==> config.mk <==
export PLATFORM = ihp-sg13g2
export DESIGN_NAME = pe_credit_tx_sched
export DESIGN_NICKNAME = d
export VERILOG_FILES = /design/src/rtl/pe_credit_tx_sched_pkg.sv /design/src/rtl/pe_credit_tx_sched_credit_counter.sv /design/src/rtl/pe_credit_tx_sched.sv
export SDC_FILE = /design/constraint.sdc
export NUM_CORES = 1
export LEC_CHECK = 0
export BUFFER_PORTS_ARGS = -buffer_cell sg13g2_buf_2
export CAP_MARGIN = 5
export CORE_UTILIZATION = 40
export DETAILED_ROUTE_END_ITERATION = 12
export HOLD_SLACK_MARGIN = 0.1
export PLACE_DENSITY = 0.62
export SYNTH_ARGS = -nofsm -noshare
export SYNTH_HDL_FRONTEND = slang
export SYNTH_SLANG_ARGS = --single-unit
==> constraint.sdc <==
create_clock -name clk -period 3.31 [get_ports clk]
set_input_delay 0.662 -clock clk [delete_from_list [all_inputs] [get_ports clk]]
set_output_delay 0.662 -clock clk [all_outputs]
set_load 0.02 [all_outputs]
==> src/rtl/pe_credit_tx_sched_pkg.sv <==
// Shared types and defaults for the PE credit-gated injection scheduler.
`ifndef DW
`define DW 32
`endif

package pe_credit_tx_sched_pkg;

    typedef enum logic {
        IDLE   = 1'b0,
        LOCKED = 1'b1
    } sched_state_e;

    localparam int unsigned CREDIT_MAX_DEF = 16;
    localparam int unsigned PKT_LEN_DEF    = 4;
    localparam int unsigned WDOG_DEF       = 1024;

    // Counter width able to hold 0..n-1, never narrower than one bit.
    function automatic int unsigned cnt_width(input int unsigned n);
        return (n > 1) ? $clog2(n) : 1;
    endfunction

endpackage

==> src/rtl/pe_credit_tx_sched_credit_counter.sv <==
// Downstream credit counter: one credit per sent flit, bulk returns, clamps at CREDIT_MAX with sticky error.
module pe_credit_tx_sched_credit_counter
    import pe_credit_tx_sched_pkg::*;
#(
    parameter  int unsigned CREDIT_MAX = CREDIT_MAX_DEF,
    localparam int unsigned CW         = $clog2(CREDIT_MAX + 1)
) (
    input  logic          clk,
    input  logic          rst,
    input  logic          dec_i,
    input  logic [31:0]   inc_i,
    output logic [CW-1:0] count_o,
    output logic          err_o
);

    logic [CW-1:0] count_q, count_d;
    logic          err_q, err_d;
    logic [32:0]   sum;

    // Wide sum so that a huge return value cannot wrap back into range.
    always_comb begin
        sum     = {1'b0, inc_i} + 33'(count_q) - 33'(dec_i);
        count_d = sum[CW-1:0];
        err_d   = err_q;
        if (sum > 33'(CREDIT_MAX)) begin
            count_d = CW'(CREDIT_MAX);
            err_d   = 1'b1;
        end
    end

    always_ff @(posedge clk) begin
        if (rst) begin
            count_q <= CW'(CREDIT_MAX);
            err_q   <= 1'b0;
        end else begin
            count_q <= count_d;
            err_q   <= err_d;
        end
    end

    assign count_o = count_q;
    assign err_o   = err_q;

endmodule

==> src/rtl/pe_credit_tx_sched.sv <==
// Packet-granular round-robin scheduler of two PE streams onto one credit-gated router injection port.
module pe_credit_tx_sched
    import pe_credit_tx_sched_pkg::*;
#(
    parameter  int unsigned CREDIT_MAX = CREDIT_MAX_DEF,
    parameter  int unsigned PKT_LEN    = PKT_LEN_DEF,
    parameter  int unsigned WDOG       = WDOG_DEF,
    parameter  int          x          = 0,
    parameter  int          y          = 0,
    localparam int unsigned CW         = $clog2(CREDIT_MAX + 1)
) (
    input  logic           clk,
    input  logic           rst,
    input  logic [`DW-1:0] req0_data_i,
    input  logic           req0_valid_i,
    output logic           req0_ready_o,
    input  logic [`DW-1:0] req1_data_i,
    input  logic           req1_valid_i,
    output logic           req1_ready_o,
    output logic [`DW-1:0] data_o,
    output logic           valid_o,
    input  logic           ready_i,
    input  logic [31:0]    credit_upd_i,
    output logic [CW-1:0]  credits_o,
    output logic           owner_o,
    output logic           stall_o,
    output logic           err_o
);

    localparam int unsigned FW = cnt_width(PKT_LEN);
    localparam int unsigned WW = cnt_width(WDOG);

    sched_state_e  state_q, state_d;
    logic          owner_q, owner_d;
    logic          rr_q, rr_d;
    logic [FW-1:0] flit_q, flit_d;
    logic [WW-1:0] wdog_q, wdog_d;
    logic          stall_q, stall_d;

    logic           own_valid;
    logic [`DW-1:0] own_data;
    logic           has_credit;
    logic           xfer;
    logic           starved;

    assign own_valid  = owner_q ? req1_valid_i : req0_valid_i;
    assign own_data   = owner_q ? req1_data_i  : req0_data_i;
    assign has_credit = (credits_o != '0);
    assign xfer       = valid_o & ready_i;
    assign starved    = (state_q == LOCKED) && own_valid && !has_credit;

    pe_credit_tx_sched_credit_counter #(
        .CREDIT_MAX (CREDIT_MAX)
    ) u_credit_counter (
        .clk     (clk),
        .rst     (rst),
        .dec_i   (xfer),
        .inc_i   (credit_upd_i),
        .count_o (credits_o),
        .err_o   (err_o)
    );

    always_ff @(posedge clk) begin
        if (rst) begin
            state_q <= IDLE;
            owner_q <= 1'b0;
            rr_q    <= 1'b0;
            flit_q  <= '0;
            wdog_q  <= '0;
            stall_q <= 1'b0;
        end else begin
            state_q <= state_d;
            owner_q <= owner_d;
            rr_q    <= rr_d;
            flit_q  <= flit_d;
            wdog_q  <= wdog_d;
            stall_q <= stall_d;
        end
    end

    // The grant is held until the last flit of the packet leaves, even if the owner's valid drops.
    always_comb begin
        state_d = state_q;
        owner_d = owner_q;
        rr_d    = rr_q;
        flit_d  = flit_q;
        wdog_d  = '0;
        stall_d = stall_q;
        case (state_q)
            IDLE: begin
                if (req0_valid_i || req1_valid_i) begin
                    state_d = LOCKED;
                    if (rr_q == 1'b0) owner_d = req0_valid_i ? 1'b0 : 1'b1;
                    else              owner_d = req1_valid_i ? 1'b1 : 1'b0;
                end
            end
            LOCKED: begin
                if (xfer) begin
                    if (flit_q == FW'(PKT_LEN - 1)) begin
                        flit_d  = '0;
                        rr_d    = ~owner_q;
                        state_d = IDLE;
                    end else begin
                        flit_d = flit_q + 1'b1;
                    end
                end
            end
            default: state_d = IDLE;
        endcase
        if (starved) begin
            if (wdog_q == WW'(WDOG - 1)) begin
                stall_d = 1'b1;
                wdog_d  = wdog_q;
            end else begin
                wdog_d = wdog_q + 1'b1;
            end
        end
    end

    always_comb begin
        valid_o      = 1'b0;
        req0_ready_o = 1'b0;
        req1_ready_o = 1'b0;
        data_o       = own_data;
        if (!rst && state_q == LOCKED) begin
            valid_o      = own_valid & has_credit;
            req0_ready_o = ~owner_q & ready_i & has_credit;
            req1_ready_o =  owner_q & ready_i & has_credit;
        end
    end

    assign owner_o = owner_q;
    assign stall_o = stall_q;

`ifndef SYNTHESIS
    always @(posedge clk) begin
        if (!rst && starved && !stall_q && wdog_q == WW'(WDOG - 1))
            $display("time %0t: node (%0d, %0d) stalled on credits", $time, x, y);
    end
`endif

endmodule

== Word-level counts from Yosys, hierarchy flattened ==
Cells that the tools add are included.

* Add/sub/neg operators: 4
* $lt $le $gt $ge: 1
* Equal/unequal tests: 2
* Multiplexer cells: 13
* Bitwise logic cells: 9
* Reduce and logical (&&, ||, !) cells: 13

{| class="wikitable"
|+ Operators with widths
! operator !! count
|-
| adder 32 x 5 -> 33 bit || 1
|-
| > comparator 33 x 5 -> 1 bit (second input constant) || 1
|-
| subtractor 33 x 1 -> 33 bit || 1
|-
| two-way mux 32 bit || 1
|-
| adder 10 x 1 -> 10 bit (second input constant) || 1
|-
| == test 10 bit (second input constant) || 1
|-
| two-way mux 1 bit || 10
|-
| AND 1 bit || 6
|-
| AND reduction 2 bit || 3
|-
| nonzero test 5 bit || 1
|-
| OR reduction 2 bit || 2
|-
| logical AND 1 bit || 3
|-
| inverter 1 bit || 3
|-
| AND reduction 3 bit || 1
|-
| adder 2 x 1 -> 2 bit (second input constant) || 1
|-
| == test 2 bit (second input constant) || 1
|-
| logical NOT 1 bit || 2
|-
| two-way mux 2 bit || 1
|-
| one-hot mux 1 bit (2 select lines) || 1
|-
| logical OR 1 bit || 1
|}

* Flip-flop bits (word level): 22
* Bits of input ports: 101
* Output and inout bits: 43
* Word-level logic and storage cells: 50

== Longest topological paths before layout ==
Gate-level depths: netlist of run 1.

* Word-level depth: 7
* Depth in mapped cells: 13
* Depth with buffers taken out: 9

== Hierarchy ==
Synthesis of run 1 repeated with hierarchy kept, for this count alone.

* Cells, all modules: 635
* Area, all modules: 7643.4 µm²

{| class="wikitable"
|+ Modules (own cells, without submodules)
! module !! instances !! cells each !! area each (µm²) !! sequential area each (µm²)
|-
| pe_credit_tx_sched_credit_counter || 1 || 502 || 5453.5 || 293.9
|-
| pe_credit_tx_sched || 1 || 133 || 2189.9 || 783.8
|}

== Least setup slack after synthesis of run 1 ==
Ideal clock, no wire load.

* Kind: input to register
* Start point: in rst
* End point: reg u_credit_counter.count_q[4], in the netlist u_credit_counter.count_o[4]
* Data arrival time: 2.216 ns
* Setup slack: 0.970 ns
* Cell stages on the path: 11
* Path buffers: 2
* Cells stage by stage: nand3b_1 > nand2b_1 > a221oi_1 > a22oi_1 > buf_4 > a221oi_1 > buf_4 > or4_1 > and2_1 > nand4_1 > or4_1

* Cells in the longest elaborated chain, start to end: 7

{| class="wikitable"
|+ RTL lines
! what !! line !! RTL
|-
| start, declared || pe_credit_tx_sched.sv:13 || <nowiki>input logic rst,</nowiki>
|-
| logical NOT 1 bit || pe_credit_tx_sched.sv:125 || <nowiki>if (!rst && state_q == LOCKED) begin</nowiki>
|-
| logical AND 1 bit || pe_credit_tx_sched.sv:125 ||
|-
| two-way mux 1 bit || pe_credit_tx_sched.sv:125 ||
|-
| AND 1 bit || pe_credit_tx_sched.sv:49 || <nowiki>assign xfer = valid_o & ready_i;</nowiki>
|-
| subtractor 33 x 1 -> 33 bit || pe_credit_tx_sched_credit_counter.sv:22 || <nowiki>sum = {1'b0, inc_i} + 33'(count_q) - 33'(dec_i);</nowiki>
|-
| > comparator 33 x 5 -> 1 bit || pe_credit_tx_sched_credit_counter.sv:25 || <nowiki>if (sum > 33'(CREDIT_MAX)) begin</nowiki>
|-
| OR reduction 2 bit (no line) || n/a ||
|-
| end signal, assigned || pe_credit_tx_sched_credit_counter.sv:33 || <nowiki>count_q <= CW'(CREDIT_MAX);</nowiki>
|-
| end signal, assigned || pe_credit_tx_sched_credit_counter.sv:36 || <nowiki>count_q <= count_d;</nowiki>
|-
| end, declared || pe_credit_tx_sched_credit_counter.sv:16 || <nowiki>logic [CW-1:0] count_q, count_d;</nowiki>
|}

Several ways; a longest one is shown, not always the timed one.
A chain may end at the register's enable or synchronous reset.

== Worst setup path in the final report of run 1 ==
Ends and elaborated chain as after synthesis.

==> out/qor.yml, run 1 <==
setup_path:
  regToRegSetupSlack_ns: 0.64
  path_max_fanout: 8
  critPathKind: "primary input to register"
  cp_data_required_time_ns: 3.37
  cp_num_cells: 10
  critical_path.top_delay_family: "simple AND/OR/NAND/NOR gates"
  r2r_cells: 10
  slowest_stage: "a221oi_1"
  crit_buf_inv: 1
  critPathMaxStageDelay_ns: 0.47
  startpoint_type: "primary input"
  crit_chain: "buf_2, nand3b_1, nand2b_1, a221oi_1, a22oi_1, a221oi_1, or4_1, and2_1, nand4_1, or4_1"
  crit_arrival_ns: 2.89
  endpoint_kind: "register"
floorplan:
  ios: 144
  initial_core_util_pct: 40.9
  coreArea_mm2: 0.0178
  fp.dieArea_mm2: 0.0288
  num_rows: 35
  n_tap_cell: 0
  die_w_um: 170
  die_y_um: 170
drt:
  ant_nets: 0
  dr.pass1.iters: 4
  routedWlPerCell_um: 27.0
  routed_via_density: 6.48
  drt_iter0_markers: 409
  drt_wl_total_mm: 20.7
  drcViolationCount: 0
  via_count: 4967
timing:
  finalCritPeriodShare_pct: 85.4
  fanout_violations: 0
  setup_tns_ns: 0
  rsz0062_at_grt: "no"
  slew_viol_final: 0
  setup_viol: 0
  fin_hold_ws_ns: 0.305
  fin_crit_ns: 2.83
  relSlewSlack_pct: 80.0
  worstMarginPinSlew_ns: 0.502
  fmax_ghz: 0.354
  fin_skew_ns: 0.00393
  hold_viol_final: 0
min_path:
  min_path_type: "register to register"
  hold_path_depth: 2
clock_tree:
  cts_setup_buffers: 0
  cts_root_buf: "buf_4"
  cts_buffers: 5
  cts-resized-gates: 0
  hold_buffers: 0
  clk-insertion-delay-late_ns: 0.18
  cts.clk_slew.worst_paths_ns: 0.04
  clockBufferDepth: 2
  htreeDepth: 2
  cts_sinks: 22
  cts_tree: "built"
grt:
  antenna_found_initial: 0
  grt_overflow: 0
  first_global_vias: 4898
  grt_pass1_wl_mm: 31.7
  track_usage_pct: 9.34
  grt_start_max_net_pins: 9
synthesis:
  yosysUniqueCellTypes: 34
  synthSimpleGateAreaFrac_pct: 41.5
  synth_seq_area_share_pct: 14.8
  synth_area_leaders: "dfrbpq_1 15%, mux2_1 10%, nor2_1 5.8%, a21oi_1 5.5%, xnor2_1 5.4%"
  ys_ff_latch: 22
  synth_compound_area_share_pct: 17.1
  synthXorXnorAreaFrac_pct: 8.19
  yosysWarnings: 1
  synth_top_cell_by_area: "dfrbpq_1"
  ys.flop_type: "dfrbpq_1"
  synthCells: 610
  syn_avg_cell_area_um2: 11.9
  synth_area_mm2: 0.00727
  synthMuxAreaShare_pct: 10.2
  synth_top_cell_area_share_pct: 14.8
  synth_comb_area_leader: "simple AND/OR/NAND/NOR gates"
outcome:
  outcome: "complete, no violations"
place:
  gp_congestion: 0.554
  hpwl_mm: 18.1
  place_area_mm2: 0.00850
  port_buffers: 143
cells_and_area:
  register_area_mm2: 0.00108
  area_growth_pct: 18.0
  multi_input_area_mm2: 0.00560
  n_antenna_cell: 0
  fill_cells: 1125
  final_area_mm2: 0.00858
  layout-drive-gt1-share_pct: 20.3
  nets: 868
run:
  cap_viol_max_count: 0
pwr:
  power_frac_seq_pct: 45.8
  internal-power_uw: 553
  clockPowerShare_pct: 14.3
  p_leak_uw: 0.603
  combPwrFrac_pct: 39.9
  p_switching_uw: 235
  ir_worst_vdd_mv: 1.63
  p_sw_share_pct: 29.8
  power.total_uw: 788
  power_density_mw_per_mm2: 91.9
[synth_stat cells, types with 3 or more instances]
cell      number
and4_1        14
xnor2_1       27
nand3b_1       9
o21ai_1       26
buf_4          3
or3_1          8
buf_2         11
and3_1         8
nand2b_1      17
nor3_1        22
buf_8          5
nor2b_1        8
mux2_1        41
nor2_1        58
a21o_1        11
or4_1          6
a221oi_1      14
a21oi_1       44
or2_1         19
inv_1         16
nor4_1        15
and2_1        24
nor4_2         3
a22oi_1       23
xor2_1        14
dfrbpq_1      22
buf_1         33
nand3_1       29
nand4_1       23
nand2_1       51
[cell families after synthesis]
| family | after synthesis |
|---|---|
| multiplexers | 41 |
| XOR/XNOR | 41 |
| AO/OA/AOI/OAI | 119 |
| other | 1 |
| flip-flops | 22 |
| buffers and inverters | 68 |
| AND/OR/NAND/NOR | 318 |
[final cells by class]
class,instances,share of cell area (%)
multi-input combinational,519,65.2
clock buffer,5,0.846
tie,22,1.86
inverter,16,1.02
timing repair buffer,181,18.3
sequential,22,12.6
clock inverter,2,0.127
[worst register-to-register path: stages (launching register included)]
cell,delay [ns]
dfrbpq_1,0.24
buf_1,0.20
mux2_1,0.17
nand2b_1,0.08
a221oi_1,0.29
a22oi_1,0.32
a221oi_1,0.47
or4_1,0.24
and2_1,0.09
nand4_1,0.21
or4_1,0.25
[per-layer routing]
metal | GRT usage [%] | vias up | wire length (um)
Metal5 | 0 | - | 0
Metal1 | - | 2493 | -
Metal4 | 0 | 0 | 750
Metal3 | 16.1 | 150 | 10600
Metal2 | 21.8 | 2324 | 9440
[power by group through the flow]
stage	logic [uW]	clock network [uW]	registers [uW]
3_5_place_dp	309	0	365
3_3_place_gp	307	0	365
6_report	315	113	361
5_1_grt	343	126	361
4_1_cts	310	116	361
2_1_floorplan	203	0	365
[sequential cells by signal (all words and copies together), names as in the netlist]
signal and flops:
wdog_q 10, u_credit_counter.count_o 5, flit_q 2, owner_o 1, rr_q 1, stall_o 1, state_q 1, u_credit_counter.err_o 1
[path summary, 6_finish.rpt]
check	start	endpoint
setup / recovery	rst	u_credit_counter.count_o[4]
hold / removal	wdog_q[9]	wdog_q[9]
setup reg to reg	owner_o	u_credit_counter.count_o[4]
hold reg to reg	wdog_q[9]	wdog_q[9]
[stage by stage]
step	cells	util (%)	setup slack, ns
5_1_grt	767	48.2	0.229
3_3_place_gp	760	47.8	0.427
2_1_floorplan	631	-	0.970
3_5_place_dp	760	47.8	0.328
4_1_cts	767	48.2	0.518
6_report	767	48.2	0.482
[cell usage in the layout (no fill, tap or decap), types with 24 or more instances in the layout]
cell type / netlist / final
buf_1: 33 / 38
and2_1: 24 / 24
buf_2: 11 / 143
nand2_1: 51 / 51
mux2_1: 41 / 41
nor2_1: 58 / 58
o21ai_1: 26 / 26
xnor2_1: 27 / 27
nand3_1: 29 / 29
a21oi_1: 44 / 44
No activity file was read; power rests on OpenSTA's default activity.
==> inputs of run 2 (changes only) <==
REMOVE_ABC_BUFFERS = 1   (was default)
==> run 2 against run 1 <==
Effect of this change:
- setup slack improved by 0.19 ns
- worst hold slack lost 0.012 ns
- clock power hardly changed
- register-to-register slack better by 0.28 ns
- largest power group unchanged
- critical path depth rose by 1
- sequential power about the same
- core utilization unchanged
- wire length rose by 0.26%
- non-clock buffer count stayed put
==> out/qor.yml, run 2 (synthesized netlist as in run 1, its figures left out) <==
cells_and_area:
  n_antenna_cell: 0
  area_growth_pct: 18.0
  fill_cells: 1128
  nets: 868
  top_register: "wdog_q"
  mostFrequentLayoutCell: "buf_2"
  layout-drive-gt1-share_pct: 20.3
  largest_reg_flops: 10
  mostFrequentLayoutCells: "143 x buf_2, 58 x nor2_1, 51 x nand2_1, 44 x a21oi_1, 41 x mux2_1"
timing:
  hold_viol_final: 0
  setup_slack_ns: 0.673
  fin_crit_ns: 2.64
  slew_viol_final: 0
  setup_viol: 0
  worstMarginPinSlew_ns: 0.484
  rsz0062_at_grt: "no"
  relSlewSlack_pct: 80.7
  fin_hold_ws_ns: 0.293
  fanout_violations: 0
  fmax_ghz: 0.379
  finalCritPeriodShare_pct: 79.7
  setup_tns_ns: 0
  fin_skew_ns: 0.00138
setup_path:
  startpoint_type: "primary input"
  slowest_stage: "a221oi_1"
  crit_chain: "buf_2, buf_1, o21ai_1, or2_1, a221oi_1, nand3_1, a22oi_1, xnor2_1, and4_1, nand4_1, or4_1"
  cp_num_cells: 11
  critPathKind: "primary input to register"
  path_max_fanout: 7
  regToRegSetupSlack_ns: 0.92
  r2r_end: "u_credit_counter.count_o[4]"
  r2r_start: "u_credit_counter.count_o[3]"
  critical_path.top_delay_family: "simple AND/OR/NAND/NOR gates"
  cp_data_required_time_ns: 3.38
  crit_buf_inv: 2
  r2r_cells: 10
  crit_arrival_ns: 2.71
  critPathLaunch: "credit_upd_i[5]"
  crit_end: "u_credit_counter.count_o[4]"
  critPathMaxStageDelay_ns: 0.36
  endpoint_kind: "register"
floorplan:
  die_w_um: 170
  num_rows: 35
  fp.dieArea_mm2: 0.0288
  n_tap_cell: 0
  coreArea_mm2: 0.0178
  ios: 144
  die_y_um: 170
  initial_core_util_pct: 40.9
pwr:
  ir_worst_vdd_mv: 1.94
  p_leak_uw: 0.604
  power_density_mw_per_mm2: 92.3
drt:
  metal3WireLength_mm: 9.91
  wl_metal2_mm: 9.77
  metal4WireLength_mm: 1.08
  routed_via_density: 6.57
  dr.pass1.iters: 4
  drt_iter0_markers: 434
  routedWlPerCell_um: 27.1
  ant_nets: 0
  drt_wl_total_mm: 20.8
  via_count: 5040
  drcViolationCount: 0
clock_tree:
  clockBufferDepth: 2
  cts_buffers: 5
  cts_setup_buffers: 0
  cts_sinks: 22
  clk-insertion-delay-late_ns: 0.19
  cts_root_buf: "buf_4"
  htreeDepth: 2
  cts.clk_slew.worst_paths_ns: 0.04
  hold_buffers: 0
  cts-resized-gates: 0
  cts_tree: "built"
grt:
  grt_overflow: 0
  first_global_vias: 4925
  grt_start_max_net_pins: 9
  antenna_found_initial: 0
  grt_pass1_wl_mm: 31.7
  track_usage_pct: 9.33
outcome:
  outcome: "complete, no violations"
min_path:
  min_path_type: "register to register"
place:
  gp_congestion: 0.536
  port_buffers: 143
  hpwl_mm: 18.1
  place_ws_ns: 0.497
run:
  cap_viol_max_count: 0
## run 2: cell counts in the layout (fill, tap and decap cells not counted)
No cell type changed its count.
## run 2: where the power goes
part / total (uW) / internal (uW) / switching, uW
Combinational: 316 / 136 / 180
Clock: 115 / 57.4 / 57.0
Sequential: 361 / 359 / 1.70
Total: 792 / 553 / 238
## run 2: tightest hold or removal path, cell delays in order (launching register included)
cell	delay, ns
dfrbpq_1	0.18
nand2b_1	0.04
o21ai_1	0.04
## run 2: final cells by class
cell class	count	area, um^2	area share, %
multi-input combinational	519	5600	65.2
tie	22	160	1.86
sequential	22	1080	12.6
clock buffer	5	72.6	0.846
inverter	16	87.1	1.02
clock inverter	2	10.9	0.127
timing repair buffer	181	1570	18.3
## run 2: routing by layer
layer / up-vias / track usage, % / part of all wire [%]
Metal2: 2331 / 23.1 / 47
Metal1: 2505 / - / -
Metal5: - / 0 / 0.19
Metal3: 198 / 15.1 / 48
Metal4: 6 / 0.0791 / 5.2
## run 2: how the worst min path moves through the flow
stage	start	end	cells after the start
floorplan	wdog_q[9]	wdog_q[9]	2
global placement	stall_o	stall_o	2
detailed placement	stall_o	stall_o	2
CTS	wdog_q[9]	wdog_q[9]	2
global route	stall_o	stall_o	2
finish	stall_o	stall_o	2
## run 2: through the flow
stage	instances	instance area (um^2)	power [uW]	util [%]
after floorplan	579	6920	538	-
after global placement	760	8500	673	47.8
after detailed placement	760	8500	676	47.8
after CTS	767	8580	790	48.2
after global routing	767	8580	833	48.2
final	767	8580	792	48.2
==> inputs of run 3 (changes only) <==
clock period = 2.75 ns   (was 3.31 ns; I/O delays follow)
==> run 3 against run 2 <==
Effect of this change:
- highest routed layer unchanged
- critical endpoint unchanged
- critical path depth unchanged
- power increased by 21%
- sequential share of layout area decreased by 0.074 points
==> out/qor.yml, run 3 (synthesized netlist as in run 1, its figures left out) <==
floorplan:
  num_rows: 35
  initial_core_util_pct: 40.9
  n_tap_cell: 0
  die_y_um: 170
  fp.dieArea_mm2: 0.0288
  coreArea_mm2: 0.0178
  die_w_um: 170
  ios: 144
clock_tree:
  cts_tree: "built"
  cts-resized-gates: 0
  cts.clk_slew.worst_paths_ns: 0.04
  cts_root_buf: "buf_4"
  cts_setup_buffers: 0
  hold_buffers: 0
  cts_sinks: 22
  htreeDepth: 2
  clockBufferDepth: 2
  clk-insertion-delay-late_ns: 0.19
  cts_buffers: 5
cells_and_area:
  fill_cells: 1137
  layout-drive-gt1-share_pct: 20.2
  n_antenna_cell: 0
  largest_reg_flops: 10
  nets: 875
  area_growth_pct: 18.7
  top_register: "wdog_q"
  mostFrequentLayoutCell: "buf_2"
  mostFrequentLayoutCells: "143 x buf_2, 58 x nor2_1, 51 x nand2_1, 45 x buf_1, 44 x a21oi_1"
setup_path:
  cp_data_required_time_ns: 2.82
  r2r_cells: 10
  startpoint_type: "primary input"
  critPathKind: "primary input to register"
  path_max_fanout: 7
  crit_arrival_ns: 2.50
  endpoint_kind: "register"
timing:
  worstMarginPinSlew_ns: 0.341
  setup_viol: 0
  fin_hold_ws_ns: 0.294
  rsz0062_at_grt: "no"
  relSlewSlack_pct: 86.4
  fmax_ghz: 0.411
  fin_crit_ns: 2.43
  hold_viol_final: 0
  fanout_violations: 0
  slew_viol_final: 0
  finalCritPeriodShare_pct: 88.4
  fin_skew_ns: 0.00272
  setup_tns_ns: 0
drt:
  metal4WireLength_mm: 1.12
  ant_nets: 0
  routed_via_density: 6.51
  drt_iter0_markers: 395
  drt_wl_total_mm: 21.1
  via_count: 5042
  dr.pass1.iters: 5
  wl_metal2_mm: 9.83
  metal3WireLength_mm: 10.1
  drcViolationCount: 0
  routedWlPerCell_um: 27.3
pwr:
  power_density_mw_per_mm2: 111
  p_leak_uw: 0.598
  ir_worst_vdd_mv: 2.66
grt:
  grt_util_metal4_pct: 0.111
  grt_overflow: 0
  grt_start_max_net_pins: 9
  grt_pass1_wl_mm: 31.8
  track_usage_pct: 9.46
  grtUsagemetal2_pct: 22.9
  antenna_found_initial: 0
  first_global_vias: 4925
  busiest_layer: "Metal2"
  grt_util_metal3_pct: 15.6
place:
  hpwl_mm: 18.5
  port_buffers: 143
  gp_congestion: 0.545
run:
  cap_viol_max_count: 0
min_path:
  min_path_type: "register to register"
  hold_path_depth: 2
outcome:
  outcome: "complete, no violations"
==> run 3: cell type report <==
type	instances	area, um^2	share of cell area [%]
Inverter	16	87.1	1.01
Multi-Input combinational cell	519	5600	64.9
Tie cell	22	160	1.85
Clock inverter	2	10.9	0.126
Timing Repair Buffer	188	1620	18.8
Clock buffer	5	72.6	0.841
Sequential cell	22	1080	12.5
==> run 3: stage by stage <==
step	setup slack, ns	cells	total power, uW	instance area (um^2)	util [%]
after floorplan	-0.155	579	648	6920	-
final	0.319	774	954	8630	48.5
after detailed placement	0.139	767	815	8550	48.1
after CTS	0.345	774	954	8630	48.5
after global routing	0.150	774	1000	8630	48.5
after global placement	0.206	767	811	8550	48.1
==> run 3: final timing paths <==
path | start | slack, ns | endpoint
setup / recovery | credit_upd_i[11] | 0.32 | u_credit_counter.count_o[4]
hold / removal | stall_o | 0.29 | stall_o
setup reg to reg | u_credit_counter.count_o[4] | 0.41 | u_credit_counter.count_o[4]
hold reg to reg | stall_o | 0.29 | stall_o
==> run 3: worst max-delay path: stages <==
cell and delay (ns):
buf_2 0.09, buf_1 0.13, nor4_1 0.22, nand3_1 0.21
a221oi_1 0.28, nand2b_1 0.14, a22oi_1 0.08, xnor2_1 0.14
and4_1 0.19, nand4_1 0.24, or4_1 0.24
==> run 3: where the power goes <==
| group | switching, uW | total, uW | internal, uW |
|---|---|---|---|
| combinational | 217 | 382 | 165 |
| sequential | 2.26 | 434 | 432 |
| clock | 67.7 | 137 | 69.1 |
==> run 3: per-layer routing <==
layer   up-vias  share of wire, %
Metal1     2514                 -
Metal2     2335                47
Metal3      188                48
Metal4        5               5.3
Metal5        -              0.11
